<file path="src/rtl/bit_channel_arbiter_if.sv">
// Handshake bundle between the two requesters, the arbiter and the shared consumer.
interface bit_channel_arbiter_if #(
  parameter int unsigned WIDTH = 1
);
  logic             I0_valid;
  logic [WIDTH-1:0] I0_data;
  logic             I0_last;
  logic             I0_ready;
  logic             I1_valid;
  logic [WIDTH-1:0] I1_data;
  logic             I1_last;
  logic             I1_ready;
  logic             O_valid;
  logic [WIDTH-1:0] O_data;
  logic             O_last;
  logic             O_src;
  logic             O_ready;

  modport slave (
    input  I0_valid, I0_data, I0_last, I1_valid, I1_data, I1_last, O_ready,
    output I0_ready, I1_ready, O_valid, O_data, O_last, O_src
  );

  modport master (
    output I0_valid, I0_data, I0_last, I1_valid, I1_data, I1_last, O_ready,
    input  I0_ready, I1_ready, O_valid, O_data, O_last, O_src
  );
endinterface

</file>
<file path="src/rtl/bit_channel_arbiter.sv">
// Packet-locking two-way round-robin arbiter feeding a one-entry registered output channel.
module bit_channel_arbiter #(
  parameter int unsigned WIDTH = 1
) (
  input  logic                 CLK,
  input  logic                 RESET,
  bit_channel_arbiter_if.slave bus
);
  typedef enum logic [1:0] {IDLE, LOCK0, LOCK1} state_t;

  state_t           state, state_n;
  logic             prio, prio_n;
  logic             o_valid_q, o_last_q, o_src_q;
  logic [WIDTH-1:0] o_data_q;

  logic [1:0]       in_valid, in_last, in_ready;
  logic [WIDTH-1:0] in_data [2];
  logic             can_load, sel, gnt, accept;

  assign in_valid   = {bus.I1_valid, bus.I0_valid};
  assign in_last    = {bus.I1_last, bus.I0_last};
  assign in_data[0] = bus.I0_data;
  assign in_data[1] = bus.I1_data;

  always_comb begin
    can_load = !o_valid_q || bus.O_ready;
    sel      = 1'b0;
    gnt      = 1'b0;
    in_ready = '0;
    accept   = 1'b0;
    state_n  = state;
    prio_n   = prio;

    case (state)
      IDLE: begin
        if (in_valid[prio]) begin
          sel = prio;
          gnt = 1'b1;
        end else if (in_valid[!prio]) begin
          sel = !prio;
          gnt = 1'b1;
        end
      end
      LOCK0: begin
        sel = 1'b0;
        gnt = 1'b1;
      end
      LOCK1: begin
        sel = 1'b1;
        gnt = 1'b1;
      end
      default: begin
        sel = 1'b0;
        gnt = 1'b0;
      end
    endcase

    // A locked requester sees ready whenever the register can load, even with valid low.
    in_ready[sel] = gnt && can_load && !RESET;
    accept        = in_ready[sel] && in_valid[sel];

    if (accept) begin
      if (in_last[sel]) begin
        state_n = IDLE;
        prio_n  = !sel;
      end else begin
        state_n = sel ? LOCK1 : LOCK0;
      end
    end
  end

  always_ff @(posedge CLK) begin
    if (RESET) begin
      state <= IDLE;
      prio  <= 1'b0;
    end else begin
      state <= state_n;
      prio  <= prio_n;
    end
  end

  always_ff @(posedge CLK) begin
    if (RESET) begin
      o_valid_q <= 1'b0;
      o_data_q  <= '0;
      o_last_q  <= 1'b0;
      o_src_q   <= 1'b0;
    end else if (accept) begin
      o_valid_q <= 1'b1;
      o_data_q  <= in_data[sel];
      o_last_q  <= in_last[sel];
      o_src_q   <= sel;
    end else if (bus.O_ready) begin
      o_valid_q <= 1'b0;
    end
  end

  assign bus.I0_ready = in_ready[0];
  assign bus.I1_ready = in_ready[1];
  assign bus.O_valid  = o_valid_q;
  assign bus.O_data   = o_data_q;
  assign bus.O_last   = o_last_q;
  assign bus.O_src    = o_src_q;
endmodule

</file>
<file path="src/flat_wrapper.sv">
// flat-port wrapper written by rule: the top's interface ports become plain ports
module bit_channel_arbiter_flat 
#(
  parameter int unsigned WIDTH = 1
)
  (CLK, RESET, bus_I0_valid, bus_I0_data, bus_I0_last, bus_I1_valid, bus_I1_data, bus_I1_last, bus_O_ready, bus_I0_ready, bus_I1_ready, bus_O_valid, bus_O_data, bus_O_last, bus_O_src);
  bit_channel_arbiter_if #(.WIDTH(WIDTH)) bus_i ();
  input  logic CLK;
  input  logic RESET;
  input wire logic [$bits(bus_i.I0_valid)-1:0] bus_I0_valid;
  input wire logic [$bits(bus_i.I0_data)-1:0] bus_I0_data;
  input wire logic [$bits(bus_i.I0_last)-1:0] bus_I0_last;
  input wire logic [$bits(bus_i.I1_valid)-1:0] bus_I1_valid;
  input wire logic [$bits(bus_i.I1_data)-1:0] bus_I1_data;
  input wire logic [$bits(bus_i.I1_last)-1:0] bus_I1_last;
  input wire logic [$bits(bus_i.O_ready)-1:0] bus_O_ready;
  output wire logic [$bits(bus_i.I0_ready)-1:0] bus_I0_ready;
  output wire logic [$bits(bus_i.I1_ready)-1:0] bus_I1_ready;
  output wire logic [$bits(bus_i.O_valid)-1:0] bus_O_valid;
  output wire logic [$bits(bus_i.O_data)-1:0] bus_O_data;
  output wire logic [$bits(bus_i.O_last)-1:0] bus_O_last;
  output wire logic [$bits(bus_i.O_src)-1:0] bus_O_src;
  assign bus_i.I0_valid = bus_I0_valid;
  assign bus_i.I0_data = bus_I0_data;
  assign bus_i.I0_last = bus_I0_last;
  assign bus_i.I1_valid = bus_I1_valid;
  assign bus_i.I1_data = bus_I1_data;
  assign bus_i.I1_last = bus_I1_last;
  assign bus_i.O_ready = bus_O_ready;
  assign bus_I0_ready = bus_i.I0_ready;
  assign bus_I1_ready = bus_i.I1_ready;
  assign bus_O_valid = bus_i.O_valid;
  assign bus_O_data = bus_i.O_data;
  assign bus_O_last = bus_i.O_last;
  assign bus_O_src = bus_i.O_src;
  bit_channel_arbiter #(.WIDTH(WIDTH)) u_core (.CLK(CLK), .RESET(RESET), .bus(bus_i));
endmodule
</file>
<file path="config.mk">
export PLATFORM = ihp-sg13g2
export DESIGN_NAME = bit_channel_arbiter_flat
export DESIGN_NICKNAME = d
export VERILOG_FILES = /design/src/rtl/bit_channel_arbiter_if.sv /design/src/rtl/bit_channel_arbiter.sv /design/src/flat_wrapper.sv
export SDC_FILE = /design/constraint.sdc
export NUM_CORES = 1
export LEC_CHECK = 0
export ABC_AREA = 1
export BUFFER_PORTS_ARGS = -buffer_cell sg13g2_buf_2
export CORE_AREA = 18 18 81 84
export DETAILED_ROUTE_END_ITERATION = 10
export DIE_AREA = 0 0 99 102
export PLACE_DENSITY = 0.39
export RECOVER_POWER = 100
export SLEW_MARGIN = 10
export SYNTH_ARGS = -nofsm -noshare
export SYNTH_HDL_FRONTEND = slang
export SYNTH_SLANG_ARGS = --single-unit
</file>
<file path="constraint.sdc">
create_clock -name CLK -period 1 [get_ports CLK]
set_input_delay 0.15 -clock CLK [delete_from_list [all_inputs] [get_ports CLK]]
set_output_delay 0.15 -clock CLK [all_outputs]
set_load 0.005 [all_outputs]
</file>
-- Word level (Yosys, flattened, before mapping)
Index checks and enable logic that the tools add are counted.
- bits in registers: 7
- input bits: 9
- output and inout bits: 6
- logic and storage cells: 53
- $lt $le $gt $ge: 5
- eq/ne operators: 2
- mux-type cells: 25
- bitwise logic cells: 2
- reductions and logical operators: 13
- operators by type and width (operator ; count):
    1-bit 2-to-1 mux ; 20
    1-bit by 2-bit less-than comparator with 1-bit output (second input constant) ; 3
    1-bit logical AND ; 4
    1-bit zero test ; 4
    2-bit 2-to-1 mux ; 2
    1-bit case mux with 2 select lines ; 2
    2-bit AND ; 1
    2-bit by 1-bit == test with 1-bit output (second input constant) ; 1
    2-bit == test (second input constant) ; 1
    2-bit greater-or-equal comparator (second input constant) ; 1
    2-bit zero test ; 1
    1-bit inverter with 2-bit output ; 1
    2-bit AND reduction ; 1
    2-bit nonzero test ; 1
    2-bit OR reduction ; 1
    1-bit demux with 1-bit select ; 1
    1-bit greater-or-equal comparator (second input constant) ; 1
    1-bit logical OR ; 1

-- Logic depth before layout (Yosys ltp)
Gate-level depths: netlist of the first run.
- depth after elaboration: 15
- depth in mapped cells: 9
- depth with buffers taken out: 9

-- Worst setup path after synthesis of the first run
OpenSTA, ideal clock, no wires.
- path kind: register -> register
- start: register u_core.state[1]
- end: register u_core.prio
- arrival time: 0.755 ns
- data required time: 0.877 ns
- path slack: 0.122 ns
- stages on the path, launching flop included: 7
- clock period less this slack: 0.878 ns
- cell sequence: dfrbpq_1 > nor2b_2 > nand2b_2 > nand3_1 > nand2_2 > nand3_1 > a21oi_1
- word-level cells in the longest chain between the ends: 11
- elaborated cells between the ends (all ways): 23
- ends and longest elaborated chain (item ; line ; source):
    start: declaration ; bit_channel_arbiter.sv:11 ; state_t state, state_n;
    start signal: assignment ; bit_channel_arbiter.sv:77 ; state <= state_n;
    2-bit == test / 2-bit zero test (equally long branches) ; bit_channel_arbiter.sv:34 ; case (state)
    1-bit case mux with 2 select lines ; bit_channel_arbiter.sv:34 ;
    1-bit by 2-bit less-than comparator with 1-bit output (not written as such) / 1-bit greater-or-equal comparator (equally long branches) ; bit_channel_arbiter.sv:59 ; in_ready[sel] = gnt && can_load && !RESET;
    1-bit logical AND ; bit_channel_arbiter.sv:59 ;
    1-bit 2-to-1 mux (not written as such) ; bit_channel_arbiter.sv:59 ;
    1-bit demux with 1-bit select ; bit_channel_arbiter.sv:59 ;
    2-bit AND (no line) ; n/a ;
    1-bit 2-to-1 mux (not written as such) (2 in a row) ; bit_channel_arbiter.sv:60 ; accept = in_ready[sel] && in_valid[sel];
    1-bit logical AND ; bit_channel_arbiter.sv:60 ;
    2-bit AND reduction (no line) ; n/a ;
    end signal: assignment ; bit_channel_arbiter.sv:78 ; prio <= prio_n;
    end: declaration ; bit_channel_arbiter.sv:12 ; logic prio, prio_n;
Several ways; a longest one is shown, not always the timed one. The select of a mux whose other input is x is not followed.
A chain may end at the register's enable or synchronous reset.

-- Final worst setup path of the first run
- start: register u_core.state[1]
- end: output bus_I1_ready
- word-level cells in the longest chain between the ends: 7
- elaborated cells between the ends (all ways): 14
- ends and longest elaborated chain (item ; line ; source):
    2-bit == test / 2-bit zero test (equally long branches) ; bit_channel_arbiter.sv:34 ;
    1-bit case mux with 2 select lines ; bit_channel_arbiter.sv:34 ;
    1-bit by 2-bit less-than comparator with 1-bit output (not written as such) / 1-bit greater-or-equal comparator (equally long branches) ; bit_channel_arbiter.sv:59 ;
    1-bit logical AND ; bit_channel_arbiter.sv:59 ;
    1-bit 2-to-1 mux (not written as such) ; bit_channel_arbiter.sv:59 ;
    1-bit demux with 1-bit select ; bit_channel_arbiter.sv:59 ;
    2-bit AND (no line) * ; n/a ;
    end: declaration ; flat_wrapper.sv:18 ; output wire logic [$bits(bus_i.I1_ready)-1:0] bus_I1_ready;
Every way passes the cells marked *; elsewhere a longest branch is shown, timed or not.

==> results of run 1 <==
worst reg2reg max path, stage delays in order (launching register included):
cell and delay (ps):
dfrbpq_2 230, nor2_2 50, nand2_2 40, nand2_2 50
nor2b_2 60, nand3_1 120, nand2_2 110, buf_1 90
nor2_1 40, nor3_2 70
per-layer routing:
metal,global-route usage,up-vias
Metal3,0.04571,2
Metal4,0,0
Metal5,0,-
Metal1,-,242
Metal2,0.06347,165
cells in the final DEF, fill, tap and decap left out:
cell	instances
dfrbpq_2	2
nor3_2	2
nand2b_2	1
tiehi	7
a21oi_1	8
dfrbpq_1	5
nand2b_1	1
nor2b_1	1
inv_2	2
nand2_2	5
a21oi_2	1
nor2_1	4
inv_4	1
buf_1	12
inv_1	2
buf_2	14
nor2_2	3
buf_8	2
and2_1	3
nand2_1	6
nand3_1	4
nor2b_2	3
report_power, final:
part / internal (mW) / total [mW] / switching (mW)
clock network: 0.0622 / 0.129 / 0.0662
registers: 0.400 / 0.409 / 0.00830
logic: 0.0591 / 0.117 / 0.0581
per-stage QoR:
| stage | setup WS (ps) | hold slack, ps | setup TNS [ps] |
|---|---|---|---|
| global route | -73.79 | 189.0 | -343.0 |
| finish | 22.38 | 181.4 | 0 |
| detailed placement | 8.466 | 291.3 | 0 |
| CTS | 14.88 | 189.7 | 0 |
| global placement | -10.29 | 297.4 | -10.29 |
| floorplan | 121.6 | 202.7 | 0 |
layout make-up:
| cell class | count | area, µm² | share of cell area |
|---|---|---|---|
| inverters | 4 | 30.84 | 0.02782 |
| multi-input cells | 42 | 413.7 | 0.3732 |
| flip-flops and latches | 7 | 346.6 | 0.3126 |
| repair buffers | 25 | 234.1 | 0.2111 |
| clock buffers | 3 | 27.22 | 0.02455 |
| clock inverters | 1 | 5.443 | 0.004910 |
| tie cells | 7 | 50.80 | 0.04583 |
registers in the layout, summed over array words and instances (netlist names):
register / flops
u_core.state: 2
u_core.bus.O_data: 1
u_core.bus.O_last: 1
u_core.bus.O_src: 1
u_core.bus.O_valid: 1
u_core.prio: 1
timing repair:
action	CTS	global route
pin swaps	0	7
hold buffers	0	0
setup endpoints to repair	1	8
endpoints found under the hold margin	0	0
setup buffers	1	6
resized for setup	4	8
cells by family (layout without fill, tap and decap cells):
| family | after synthesis | count (layout) | share of synthesized area |
|---|---|---|---|
| AO/OA/AOI/OAI | 9 | 9 | 0.1054 |
| buffers and inverters | 4 | 33 | 0.03981 |
| flip-flops | 7 | 7 | 0.4426 |
| other | 1 | 7 | 0.009368 |
| AND/OR/NAND/NOR | 33 | 33 | 0.4028 |
path summary, 6_finish.rpt:
kind,from,endpoint,cells past startpoint
worst max-delay path,u_core.state[1]$_SDFFE_PP0P_,bus_I1_ready,5
worst max register to register,u_core.state[0]$_SDFFE_PP0P_,u_core.state[0]$_SDFFE_PP0P_,9
worst min register to register,u_core.bus.O_src$_SDFFE_PP0P_,u_core.bus.O_src$_SDFFE_PP0P_,2
worst min-delay path,bus_I0_last,u_core.prio$_SDFFE_PP0P_,3
==> flow_summary.ini, run 1 <==
[run_status]
status = finished clean

[timing]
drv_slew = 0
setup_viol = 0
max_freq_mhz = 1023
period_minus_slack_ps = 977.6
layout_worst_path_cycle_share = 0.9776
slew-limit-headroom = 0.9364
rsz0062_at_grt = yes
skew_ps = 2.817
max_slew.worst_pin.slew_ps = 159.4
drv_fanout = 0
hold_viol = 0

[pwr]
p_leak_nw = 183.2
power_density_mw_per_mm2 = 590.3
finalPower_mw = 0.6544
ir_drop_mv = 3.660

[synthesis]
syn_inst = 54
synth_area_leaders = dfrbpq_1 44%, a21oi_1 11%, nand2_1 8.4%
synth_top_area_frac = 0.4426
yosysTopAreaCell = dfrbpq_1
yosysWarnings = 1
syn_area_um2 = 774.7
avgSynthCellArea_um2 = 14.35
synth_common_cells = 9 x a21oi_1, 9 x nand2_1, 7 x dfrbpq_1
synth_top_flop_cell = dfrbpq_1
ys_seq_area_frac = 0.4426
yosys_register_bits = 7
synth.distinct_cells = 17

[detailed_routing]
wl_metal4_um = 6
firstDrtPassIters = 3
dr.max_layer_used = Metal4
antenna_left = 0
drc = 0
wl_metal2_um = 867
routed_wire_length_per_instance_um = 19.11
num_vias = 409
drtIter0Drc = 21
dr_wl_metal3_um = 827
viasPerCell = 4.596
drt-total-wl_um = 1701

[job]
maxCapViolCount = 0

[setup_path]
critical_path_required_ps = 850
crit_chain = nor2b_2 -> nand2b_2 -> buf_8 -> and2_1 -> buf_2
crit_slowest_cell = dfrbpq_2
critPathBufInv = 2
start_kind = flip-flop
worst-path-max-fanout = 3
end_kind = output pin
path_delay_family = simple AND/OR/NAND/NOR gates
cp.arrival_ps = 830
r2r_setup_slack_ps = 30
crit_path_max_incr_delay_ps = 210
crit_type = flip-flop to output pin

[die]
fp.dieH_um = 102
num_io_pins = 15
core-area_mm2 = 0.004010
num_rows = 17
dieArea_mm2 = 0.01010
initial_utilization = 0.1932
num_tap_cells = 0
die_x_um = 99

[placement]
place_hpwl_um = 1379
place_congestion = 0.4797
portBuffers = 14
dpl.cell_count = 78
dpl_cell_area_um2 = 974.3

[final_layout]
area_growth_pct = 43.09
fill_cells = 295
final_nets = 99
fin_area_mm2 = 0.001109
antennaDiodeCount = 0
drive_gt1_frac = 0.4045
final_core_util = 0.2765
final_cell_count_no_fill = 89

[grt]
antenna_found_initial = 0
grt_overflow_total = 0
grt_usage = 0.02691
grt_pass1_wl_um = 2772
grt_pass1_vias = 445
grt_max_degree = 8

[clock_network]
insertion_delay_ps = 150
cts_buffer_depth = 2
htree_levels = 1
cts.sinks = 7
cts_made_buffers = 3
cts_tree = done
cts_root_buf = buf_2
path_clk_slew_ps = 50

[hold_path]
hold_path_class = primary input to flip-flop
(Power assumes the default switching activity.)
==> run 2: changes to the inputs <==
--- a/config.mk
+++ b/config.mk
@@ -6,12 +6,13 @@
 export NUM_CORES = 1
 export LEC_CHECK = 0
 export ABC_AREA = 1
-export BUFFER_PORTS_ARGS = -buffer_cell sg13g2_buf_2
 export CORE_AREA = 18 18 81 84
 export DETAILED_ROUTE_END_ITERATION = 10
 export DIE_AREA = 0 0 99 102
-export PLACE_DENSITY = 0.39
+export DONT_BUFFER_PORTS = 1
+export PLACE_DENSITY = 0.35
 export RECOVER_POWER = 100
+export REMOVE_ABC_BUFFERS = 1
 export SLEW_MARGIN = 10
 export SYNTH_ARGS = -nofsm -noshare
 export SYNTH_HDL_FRONTEND = slang
==> flow_summary.ini, run 2 (same netlist as run 1, synthesis figures left out) <==
[run_status]
status = finished clean

[die]
fp.dieH_um = 102
core-area_mm2 = 0.004010
die_x_um = 99
initial_utilization = 0.1932
num_tap_cells = 0
num_rows = 17
num_io_pins = 15
dieArea_mm2 = 0.01010

[timing]
period_minus_slack_ps = 929.9
skew_ps = 3.884
max_slew.worst_pin.slew_ps = 110.8
rsz0062_at_grt = yes
drv_slew = 0
drv_fanout = 0
hold_viol = 0
slew-limit-headroom = 0.9558
setup_tns_ps = 0
layout_worst_path_cycle_share = 0.9299
setup_viol = 0
max_freq_mhz = 1075
whs_ps = 41.87

[placement]
place_hpwl_um = 1320
dpl.cell_count = 65
portBuffers = 0
place_congestion = 0.4915

[final_layout]
area_growth_pct = 23.18
final_nets = 83
final_cell_count_no_fill = 73
final_common_cell = buf_1
drive_gt1_frac = 0.3699
largest_reg_flops = 2
final_cell_mix = 8 x buf_1, 7 x a21oi_1, 7 x tiehi
top_register = u_core.state
antennaDiodeCount = 0

[detailed_routing]
num_vias = 366
wl_metal4_um = 0
antenna_left = 0
drc = 0
viasPerCell = 5.014
routed_wire_length_per_instance_um = 21.95
wl_metal2_um = 774
dr_wl_metal3_um = 828
drtIter0Drc = 26
firstDrtPassIters = 2
drt-total-wl_um = 1602

[clock_network]
cts_root_buf = buf_2
insertion_delay_ps = 150
path_clk_slew_ps = 50
cts_tree = done
ctsHoldBuffers = 0
cts_made_buffers = 3
cts_buffer_depth = 2
cts.sinks = 7
htree_levels = 1

[setup_path]
start_kind = flip-flop
end_kind = flip-flop
crit_type = flip-flop to flip-flop
cp.arrival_ps = 960
worst-path-max-fanout = 5
critical_path_required_ps = 1030

[pwr]
pwr-share-seq = 0.655
p_int_mw = 0.5003
clockPowerShare = 0.209
p_leak_nw = 191.5
power_switching_mw = 0.1241
p_sw_frac = 0.1987
finalPower_mw = 0.6246
comb_power_share = 0.136
power_density_mw_per_mm2 = 654.5
ir_drop_mv = 7.832

[grt]
grt_usage = 0.02451
antenna_found_initial = 0
grt_pass1_wl_um = 2541
grt_pass1_vias = 416
grt_max_degree = 9
grt_overflow_total = 0

[hold_path]
hold_path_class = primary input to flip-flop

[job]
maxCapViolCount = 0
[run 2: cell types whose count changed in the layout (fill, tap and decap cells not counted), sizes merged]
cell  change
buf      -16
[run 2: critical path: stages (launching register included)]
cell and delay (ps):
dfrbpq_2 200, nor2b_2 110, nand2b_2 100, nand3_1 120, nand2_2 110, nand3_1 90, a21oi_1 70
[run 2: stage by stage]
stage / setup slack, ps / area [µm²] / utilization
2_1_floorplan: 121.6 / 818.3 / -
3_3_place_gp: 0.4772 / 856.4 / 0.2136
3_5_place_dp: 25.69 / 856.4 / 0.2136
4_1_cts: 5.276 / 889.1 / 0.2217
5_1_grt: -39.24 / 954.4 / 0.2380
6_report: 70.06 / 954.4 / 0.2380
[run 2: power by group through the flow]
stage / clock network, mW / logic (mW) / registers (mW)
floorplan: 0 / 0.0580 / 0.411
global placement: 0 / 0.0769 / 0.413
detailed placement: 0 / 0.0765 / 0.413
CTS: 0.135 / 0.0767 / 0.408
global route: 0.153 / 0.0978 / 0.410
finish: 0.131 / 0.0848 / 0.409
[run 2: path summary, 6_finish.rpt]
path | from | end | slack, ps | cells past startpoint
worst min register to register | u_core.prio$_SDFFE_PP0P_ | u_core.prio$_SDFFE_PP0P_ | 300 | 2
worst min-delay path | RESET | u_core.bus.O_valid$_SDFFE_PP0P_ | 40 | 1
worst max register to register | u_core.state[1]$_SDFFE_PP0P_ | u_core.prio$_SDFFE_PP0P_ | 70 | 6
worst max-delay path | u_core.state[1]$_SDFFE_PP0P_ | u_core.prio$_SDFFE_PP0P_ | 70 | 6
[run 2: what timing repair did]
action,4_1_cts,5_1_grt
hold endpoints to repair,0,0
endpoints found under the setup margin,0,7
gates resized for setup,0,10
setup buffers,0,4
[run 2: routing by layer]
layer	vias to the layer above	share of wire	global-route usage
Metal4	0	0	0
Metal2	157	0.48	0.05219
Metal5	-	0	0
Metal1	209	-	-
Metal3	0	0.52	0.04608
[run 2: layout make-up]
class                   count  area (µm²)
clock buffers               3       27.22
flip-flops and latches      7       346.6
fillers                   294        3055
inverters                   4       30.84
multi-input cells          42       426.4
repair buffers              9       67.13
clock inverters             1       5.443
tie cells                   7       50.80
==> run 3: changes to the inputs <==
--- a/config.mk
+++ b/config.mk
@@ -10,7 +10,7 @@
 export DETAILED_ROUTE_END_ITERATION = 10
 export DIE_AREA = 0 0 99 102
 export DONT_BUFFER_PORTS = 1
-export PLACE_DENSITY = 0.35
+export PLACE_DENSITY = 0.36
 export RECOVER_POWER = 100
 export REMOVE_ABC_BUFFERS = 1
 export SLEW_MARGIN = 10
==> constraint.sdc (replaced) <==
create_clock -name CLK -period 0.8 [get_ports CLK]
set_input_delay 0.12 -clock CLK [delete_from_list [all_inputs] [get_ports CLK]]
set_output_delay 0.12 -clock CLK [all_outputs]
set_load 0.005 [all_outputs]
==> flow_summary.ini, run 3 (same netlist as run 1, synthesis figures left out) <==
[grt]
grt_max_degree = 9
grt_pass1_wl_um = 2872
grt_overflow_total = 0
antenna_found_initial = 0
grt_usage = 0.02743
grt_pass1_vias = 454

[pwr]
pwr-share-seq = 0.623
p_leak_nw = 183.0
p_int_mw = 0.6469
clockPowerShare = 0.206
comb_power_share = 0.171
power_density_mw_per_mm2 = 735.6
finalPower_mw = 0.8195
ir_drop_mv = 12.64
power_switching_mw = 0.1725
p_sw_frac = 0.2105

[detailed_routing]
dr_wl_metal3_um = 962
drtIter0Drc = 20
drt-total-wl_um = 1838
viasPerCell = 4.578
antenna_left = 0
wl_metal4_um = 0
drc = 0
firstDrtPassIters = 4
wl_metal2_um = 875
routed_wire_length_per_instance_um = 20.42
num_vias = 412

[final_layout]
drive_gt1_frac = 0.3889
final_common_cell = buf_1
antennaDiodeCount = 0
largest_reg_flops = 2
fin_area_mm2 = 0.001114
final_cell_mix = 21 x buf_1, 7 x nand2_2, 7 x buf_2, 7 x tiehi
top_register = u_core.state
area_growth_pct = 43.79
final_nets = 100
final_core_util = 0.2778
final_cell_count_no_fill = 90

[clock_network]
cts_made_buffers = 3
path_clk_slew_ps = 50
cts_tree = done
cts_buffer_depth = 2
htree_levels = 1
cts_root_buf = buf_2
cts.sinks = 7
insertion_delay_ps = 150

[timing]
hold_viol = 0
period_minus_slack_ps = 1021
layout_worst_path_cycle_share = 1.276
drv_fanout = 0
max_freq_mhz = 979.2
setup_viol = 9
whs_ps = 8.810
rsz0062_at_grt = yes
setup_slack_ps = -221.2
drv_slew = 0
skew_ps = 0.5332
max_slew.worst_pin.slew_ps = 108.5
setup_tns_ps = -1366
slew-limit-headroom = 0.9567

[hold_path]
min_to = u_core.bus.O_src$_SDFFE_PP0P_
hold_path_class = primary input to flip-flop
hold_start = RESET
holdPathStages = 1

[die]
num_io_pins = 15
die_x_um = 99
dieArea_mm2 = 0.01010
num_tap_cells = 0
core-area_mm2 = 0.004010
fp.dieH_um = 102
initial_utilization = 0.1932
num_rows = 17

[setup_path]
crit_type = flip-flop to flip-flop
end_kind = flip-flop
reg2reg_from = u_core.state[1]$_SDFFE_PP0P_
rr_endpoint = u_core.state[0]$_SDFFE_PP0P_
cp.arrival_ps = 1060
critical_path_required_ps = 840
r2r_setup_slack_ps = -220
start_kind = flip-flop
rr_worst_depth = 10
worst-path-max-fanout = 5

[placement]
place_congestion = 0.5002
dpl.cell_count = 75
post-place-ws_ps = -179.8
portBuffers = 0
place_hpwl_um = 1374
dpl_cell_area_um2 = 929.0

[job]
maxCapViolCount = 0

[run_status]
status = finished, violations left
violations = negative setup slack
run 3: changes by cell type in the layout (fill, tap and decap cells not counted):
cell / previous run / this run
nand2_2: 6 / 7
buf_1: 8 / 21
and2_2: 0 / 1
dlygate4sd3_1: 0 / 1
a21oi_1: 7 / 4
and2_1: 3 / 2
nand2_1: 5 / 4
buf_2: 4 / 7
a21oi_2: 2 / 5
run 3: worst max-delay path: stages (launching register included):
cell	delay, ps
dfrbpq_2	200
buf_1	70
buf_1	70
nand2_2	30
nand2_2	50
nor2b_2	50
nand3_1	110
nand2_2	110
buf_1	100
nor2_2	40
nor3_2	70
run 3: cell type report:
cell class	instances	area (µm²)
clock buffers	3	27.22
clock inverters	1	5.443
fillers	291	2896
inverters	4	30.84
multi-input cells	42	448.2
flip-flops and latches	7	346.6
tie cells	7	50.80
repair buffers	26	205.0
run 3: power groups by stage:
stage          combinational, mW  clock (mW)  sequential [mW]
5_1_grt                    0.156       0.190            0.512
3_3_place_gp               0.108           0            0.517
3_5_place_dp               0.108           0            0.517
2_1_floorplan             0.0725           0            0.513
4_1_cts                    0.132       0.175            0.511
6_report                   0.140       0.169            0.510
run 3: worst max-delay path by stage:
stage	start	to	slack [ps]	cells past startpoint
2_1_floorplan	u_core.state[1]$_SDFFE_PP0P_	u_core.prio$_SDFFE_PP0P_	-80	6
4_1_cts	u_core.state[1]$_SDFFE_PP0P_	bus_I1_ready	-180	6
3_5_place_dp	u_core.state[0]$_SDFFE_PP0P_	u_core.prio$_SDFFE_PP0P_	-180	7
6_report	u_core.state[1]$_SDFFE_PP0P_	u_core.state[0]$_SDFFE_PP0P_	-220	10
5_1_grt	u_core.state[1]$_SDFFE_PP0P_	u_core.state[0]$_SDFFE_PP0P_	-270	10
3_3_place_gp	u_core.state[1]$_SDFFE_PP0P_	u_core.prio$_SDFFE_PP0P_	-160	6
run 3: layer usage:
layer,global-route usage,part of all wire,vias to the layer above
Metal1,-,-,243
Metal2,0.05548,0.48,169
Metal3,0.05388,0.52,0
Metal4,0,0,0
Metal5,0,0,-
run 3: timing repair:
item                       CTS  global route
resized for setup           15             4
setup buffers               11             3
hold endpoints to repair     0             1
pin swaps                    9             5
setup endpoints to repair    9             9
hold buffers                 0             1
